===== config.mk =====
export PLATFORM = asap7
export DESIGN_NAME = serial_regfile_seq
export DESIGN_NICKNAME = d
export VERILOG_FILES = /design/src/rtl/rv_pkg.sv /design/src/rtl/serial_reg_word.sv /design/src/rtl/serial_regfile_seq.sv
export SDC_FILE = /design/constraint.sdc
export NUM_CORES = 2
export LEC_CHECK = 0
export BUFFER_PORTS_ARGS = -buffer_cell BUFx2_ASAP7_75t_R
export CAP_MARGIN = 5
export CORE_UTILIZATION = 45
export CORNER = TC
export CTS_BUF_LIST = BUFx8_ASAP7_75t_R
export CTS_CLUSTER_SIZE = 30
export DETAILED_ROUTE_END_ITERATION = 8
export PLACE_DENSITY = 0.77
export SLEW_MARGIN = 20
export SYNTH_ARGS = -nofsm -noshare
export SYNTH_HDL_FRONTEND = slang
export SYNTH_SLANG_ARGS = --single-unit

===== constraint.sdc =====
# times in ps, capacitances in fF
create_clock -name clk -period 1921 [get_ports clk]
set_clock_uncertainty 10 [all_clocks]
set_input_delay 288.15 -clock clk [delete_from_list [all_inputs] [get_ports clk]]
set_output_delay 288.15 -clock clk [all_outputs]
set_load 2 [all_outputs]

===== src/rtl/rv_pkg.sv =====
// Shared definitions for the bit-serial register file.
//   rf_op_t    : request opcode encoding (matches the req_op port bits)
//   rf_state_t : sequencer states
//   op_reads / op_writes : decode helpers for the opcode
package rv_pkg;

  typedef enum logic [1:0] {
    OP_NOP   = 2'b00,
    OP_READ  = 2'b01,
    OP_WRITE = 2'b10,
    OP_RW    = 2'b11
  } rf_op_t;

  typedef enum logic [1:0] {
    S_IDLE  = 2'd0,
    S_SHIFT = 2'd1,
    S_DONE  = 2'd2
  } rf_state_t;

  function automatic logic op_reads(rf_op_t op);
    return (op == OP_READ) || (op == OP_RW);
  endfunction

  function automatic logic op_writes(rf_op_t op);
    return (op == OP_WRITE) || (op == OP_RW);
  endfunction

endpackage


===== src/rtl/serial_reg_word.sv =====
// One rotating XLEN-bit storage word.
//   clk, rst  : clock / async active-high reset (clears the word)
//   shift_en  : rotate left by DIGIT_W this cycle
//   wr_en     : replace the digit rotated into the LSB with din
//   din       : DIGIT_W write digit
//   dout      : current top (MSB) digit, i.e. the digit about to rotate out
module serial_reg_word #(
  parameter int XLEN    = 32,
  parameter int DIGIT_W = 2
) (
  input  logic               clk,
  input  logic               rst,
  input  logic               shift_en,
  input  logic               wr_en,
  input  logic [DIGIT_W-1:0] din,
  output logic [DIGIT_W-1:0] dout
);

  logic [XLEN-1:0] q;

  always_ff @(posedge clk or posedge rst) begin
    if (rst)
      q <= '0;
    else if (shift_en)
      q <= {q[XLEN-DIGIT_W-1:0], (wr_en ? din : q[XLEN-1 -: DIGIT_W])};
  end

  assign dout = q[XLEN-1 -: DIGIT_W];

endmodule


===== src/rtl/serial_regfile_seq.sv =====
// Bit-serial register file with built-in shift sequencer.
// One accepted request rotates every word a full turn (N = XLEN/DIGIT_W
// cycles); reads collect the selected words MSB digit first, writes merge
// the latched wr_data into the rd word MSB digit first.
//   clk, rst           : clock / async active-high reset
//   req_valid/req_ready: request handshake (ready only while idle)
//   req_op             : NOP / READ / WRITE / RW
//   rs1_sel, rs2_sel   : read selects
//   rd_sel, wr_data    : write select and data
//   rs1_data, rs2_data : read results, valid from done until next accept
//   done               : one-cycle completion pulse
module serial_regfile_seq
  import rv_pkg::*;
#(
  parameter int XLEN    = 32,
  parameter int NREGS   = 16,
  parameter int DIGIT_W = 2,
  parameter int ZERO_R0 = 1,
  localparam int SEL_W  = (NREGS > 1) ? $clog2(NREGS) : 1
) (
  input  logic             clk,
  input  logic             rst,
  input  logic             req_valid,
  output logic             req_ready,
  input  logic [1:0]       req_op,
  input  logic [SEL_W-1:0] rs1_sel,
  input  logic [SEL_W-1:0] rs2_sel,
  input  logic [SEL_W-1:0] rd_sel,
  input  logic [XLEN-1:0]  wr_data,
  output logic [XLEN-1:0]  rs1_data,
  output logic [XLEN-1:0]  rs2_data,
  output logic             done
);

  localparam int N     = XLEN / DIGIT_W;
  localparam int CNT_W = (N > 1) ? $clog2(N) : 1;

  rf_state_t        state, state_nx;
  logic [CNT_W-1:0] cnt;
  rf_op_t           op_q;
  logic [SEL_W-1:0] rs1_q, rs2_q, rd_q;
  logic [XLEN-1:0]  wd_q;

  logic accept, shifting, last;
  logic [NREGS-1:0][DIGIT_W-1:0] dig;
  logic [DIGIT_W-1:0] rs1_dig, rs2_dig;

  assign req_ready = (state == S_IDLE);
  assign done      = (state == S_DONE);
  assign accept    = req_valid && req_ready;
  assign shifting  = (state == S_SHIFT);
  assign last      = (cnt == CNT_W'(N - 1));

  // A select reads as zero when it is out of range or is the hardwired r0.
  function automatic logic readable(logic [SEL_W-1:0] sel);
    return (32'(sel) < NREGS) && !((ZERO_R0 != 0) && (sel == '0));
  endfunction

  // Digits are sampled from the top of each word before this cycle's
  // rotation, so an RW to the same register returns the old value.
  assign rs1_dig = readable(rs1_q) ? dig[rs1_q] : '0;
  assign rs2_dig = readable(rs2_q) ? dig[rs2_q] : '0;

  for (genvar i = 0; i < NREGS; i++) begin : g_reg
    localparam bit HARD_ZERO = (ZERO_R0 != 0) && (i == 0);
    logic wr_en;
    assign wr_en = shifting && op_writes(op_q) && !HARD_ZERO &&
                   (rd_q == SEL_W'(i));
    serial_reg_word #(.XLEN(XLEN), .DIGIT_W(DIGIT_W)) u_word (
      .clk      (clk),
      .rst      (rst),
      .shift_en (shifting),
      .wr_en    (wr_en),
      .din      (wd_q[XLEN-1 -: DIGIT_W]),
      .dout     (dig[i])
    );
  end

  always_comb begin
    state_nx = state;
    case (state)
      S_IDLE:  if (accept) state_nx = (rf_op_t'(req_op) == OP_NOP) ? S_DONE : S_SHIFT;
      S_SHIFT: if (last)   state_nx = S_DONE;
      S_DONE:  state_nx = S_IDLE;
      default: state_nx = S_IDLE;
    endcase
  end

  always_ff @(posedge clk or posedge rst) begin
    if (rst) begin
      state    <= S_IDLE;
      cnt      <= '0;
      op_q     <= OP_NOP;
      rs1_q    <= '0;
      rs2_q    <= '0;
      rd_q     <= '0;
      wd_q     <= '0;
      rs1_data <= '0;
      rs2_data <= '0;
    end else begin
      state <= state_nx;
      if (accept) begin
        op_q  <= rf_op_t'(req_op);
        rs1_q <= rs1_sel;
        rs2_q <= rs2_sel;
        rd_q  <= rd_sel;
        wd_q  <= wr_data;
        cnt   <= '0;
        if (op_reads(rf_op_t'(req_op))) begin
          rs1_data <= '0;
          rs2_data <= '0;
        end
      end else if (shifting) begin
        cnt  <= last ? '0 : cnt + 1'b1;
        wd_q <= wd_q << DIGIT_W;
        if (op_reads(op_q)) begin
          rs1_data <= {rs1_data[XLEN-DIGIT_W-1:0], rs1_dig};
          rs2_data <= {rs2_data[XLEN-DIGIT_W-1:0], rs2_dig};
        end
      end
    end
  end

endmodule

==> results.md <==
* Status: completed
* Vias in the first global route at 22.3k
* Critical Path AT at 829 ps
* Leakage at 317 nW
* Total track usage at 8.27%
* Worst-path clk slew at 16 ps
* Syn avg cell area at 0.171 um^2
* Clock Sinks at 628
* Routed len/inst at 2.16 um
* Setup slack after layout at 1164 ps
* Place WS at 1173 ps
* Worst reg-to-reg path cell count at 8
* Critical Path, Cell by Cell: BUFx3 -> INVx11 -> NAND2x2 -> BUFx10 -> BUFx24 -> BUFx3 -> OAI22x1 -> AO21x1
* Hold buffers post-CTS at 0
* Final Wtd Congestion at 0.548
* Most frequent cells in the layout: DFFASRHQNx1, TIEHIx1, AND3x1, AOI21x1, INVx1
* Initial DRC Count at 1128
* Simple-Gate Fraction of Synth Area at 14.4%
* Top Ports at 115
* Post-synth top area share at 58.8%
* Via/cell ratio at 7.70
* GRT M2 Usage at 21.2%
* Pre-Repair DR Iteration Count at 4
* Clock Latency Late Sink at 90 ps
* Max FO, Critical Path at 130
* Ys Warns at 1
* # setup viols final at 0
* CTS tree: done
* Peak VDD IR at 1210 uV
* Unrepaired setup endpoints after global routing: false
* Final Cell Area at 460 um^2
* Cell taking the most area after synthesis: DFFASRHQNx1
* CP Launch Type: flip-flop
* Clock root cell: BUFx8
* Detailed placement HPWL at 4260 um
* Core box area at 889 um^2
* Crit end category: flip-flop
* Placed cells at 3186
* Final Max Slew Viols at 0
* Proportion of layout cells with a drive suffix above 1 at 11.1%
* Bufs on Longest Clock Path at 3
* Die Wd at 32.0 um
* Rel. slew slack at 20.4%
* Synthesis-to-finish area growth at 13.6%
* CTS resizes at 0
* Final #Nets at 3056
* Total number of vias at 25.7k
* Total negative slack at 0 ps
* GR Util M3 at 16.2%
* Antenna-violating nets left at 0
* Die Y at 32.0 um
* WP data required at 1993 ps
* PD cells at 3240 nW/um^2
* FP Rows at 110
* Post-synthesis adder-cell area fraction at 0%
* Worst-Margin Slew at 255 ps
* CTS H-tree lvls at 3
* Largest net degree at the start of global routing at 238
* Tot Pwr at 1.49 mW
* Worst path bufs/invs at 5
* FMAX at 1.32 GHz
* Diodes inserted at 0
* Main combinational cell family by area after synthesis: compound AO/OA/AOI/OAI gates
* Global route total overflow at 0
* Total CTS buffers at 73
* Detailed Route WL at 7200 um
* Max stage delay cell, worst path: BUFx3
* Area of the mapped netlist at 405 um^2
* Tmin final at 757 ps
* Drt drc at 0
* Yosys cell types at 32
* Placed Area at 435 um^2
* Global-route wire length before repair at 11600 um
* Post-Synthesis Cells at 2369
* Setup bufs post-CTS at 0
* Largest delay share family, worst path: buffers and inverters
* Crit Path Class: reg -> reg
* Die area at 1020 um^2
* Input/output buffers at 114
* Worst path max stage delay at 115 ps
* Post-synthesis xor/xnor area fraction at 0%
* Global Route M4 Usage at 2.12%
* Post-synthesis compound-gate area fraction at 21.4%
* Synth Register Bits at 628
* Crit share post-route at 39.4%
* Hold/Removal Path Class: reg -> reg
* WHS Path Cells at 1
* Worst path depth at 8
* Synth top area cells: DFFASRHQNx1, AOI21x1, AND3x1
* Post-route insts no fill at 3331
* Final hold vios at 0
* Initial Utilization at 45.6%
* GRT Max-Usage Layer: M2
* Max Cap Viol at 0
* CP most frequent cell: BUFx3
* Register area share after synthesis at 58.8%
==> flip-flops by register name, summed over array words and instances, names as in the netlist <==
register and count:
g.u_word.q 512, rs1_data 32, rs1_q 4, rs2_q 4, op_q 2, cnt 4
rs2_data 32, wd_q 32, rd_q 4, state 2
==> layer usage <==
layer,routed length [um],part of all wire [%]
M7,0,0
M5,150,2.1
M6,0,0
M3,3660,51
M2,2590,36
M4,798,11
==> through the flow <==
stage | utilization, % | hold slack, ps
5_1_grt | 51.8 | 48.1
6_report | 51.8 | 46.4
3_3_place_gp | 48.9 | 47.1
4_1_cts | 50.8 | 46.9
3_5_place_dp | 48.9 | 47.2
2_1_floorplan | - | 45.2
==> cell families (layout without fill, tap and decap cells) <==
group,Yosys count,count (layout)
compound gates,745,745
simple gates,659,659
flops,628,628
buf+inv,336,395
other cells,1,628
==> final timing paths <==
| check | startpoint | endpoint | slack [ps] |
|---|---|---|---|
| setup / recovery | state[0] | wd_q[30] | 1164 |
| hold / removal | g_reg[5].u_word.q[8] | g_reg[5].u_word.q[8] | 46 |
| setup reg to reg | state[0] | wd_q[30] | 1164 |
| hold reg to reg | g_reg[5].u_word.q[8] | g_reg[5].u_word.q[8] | 46 |
| max in group asynchronous | rst | wd_q[15] | 1435 |
| min in group asynchronous | rst | g_reg[1].u_word.q[20] | 205 |
==> where the power goes <==
group	switching (mW)	internal [mW]	leakage, nW
logic	0.314	0.217	172
registers	0.103	0.566	123
clock network	0.132	0.156	21.9
==> cells in the mapped netlist <==
library cell  count
DFFASRHQNx1     628
AND3x1          520
AOI21x1         468
BUFx2           194
INVx1           110
AO21x1           79
AO32x1           67
NAND2x1          65
NOR2x1           38
OA21x2           34
OA211x2          31
OAI22x1          30
BUFx3            20
AND2x2           14
AO221x1          14
AOI211x1         10
OR4x1             7
AOI221x1          6
BUFx6f            6
OR3x1             5
INVx2             4
AND5x1            3
OAI21x1           3
OR5x1             3
AO33x2            2
INVx3             2
AND4x1            1
AND5x2            1
NAND2x2           1
OA33x2            1
OR2x2             1
TIEHIx1           1
==> layout make-up <==
type                       count  area [um^2]
fill                        4091          428
sequential                   628          238
multi-input combinational   1404          145
tie                          628         27.5
timing repair buffer         156         19.4
clock buffer                  87         15.2
tap                          276         8.05
inverter                     116         5.41
clock inverter                36         1.69
No activity file was read; power rests on OpenSTA's default activity.
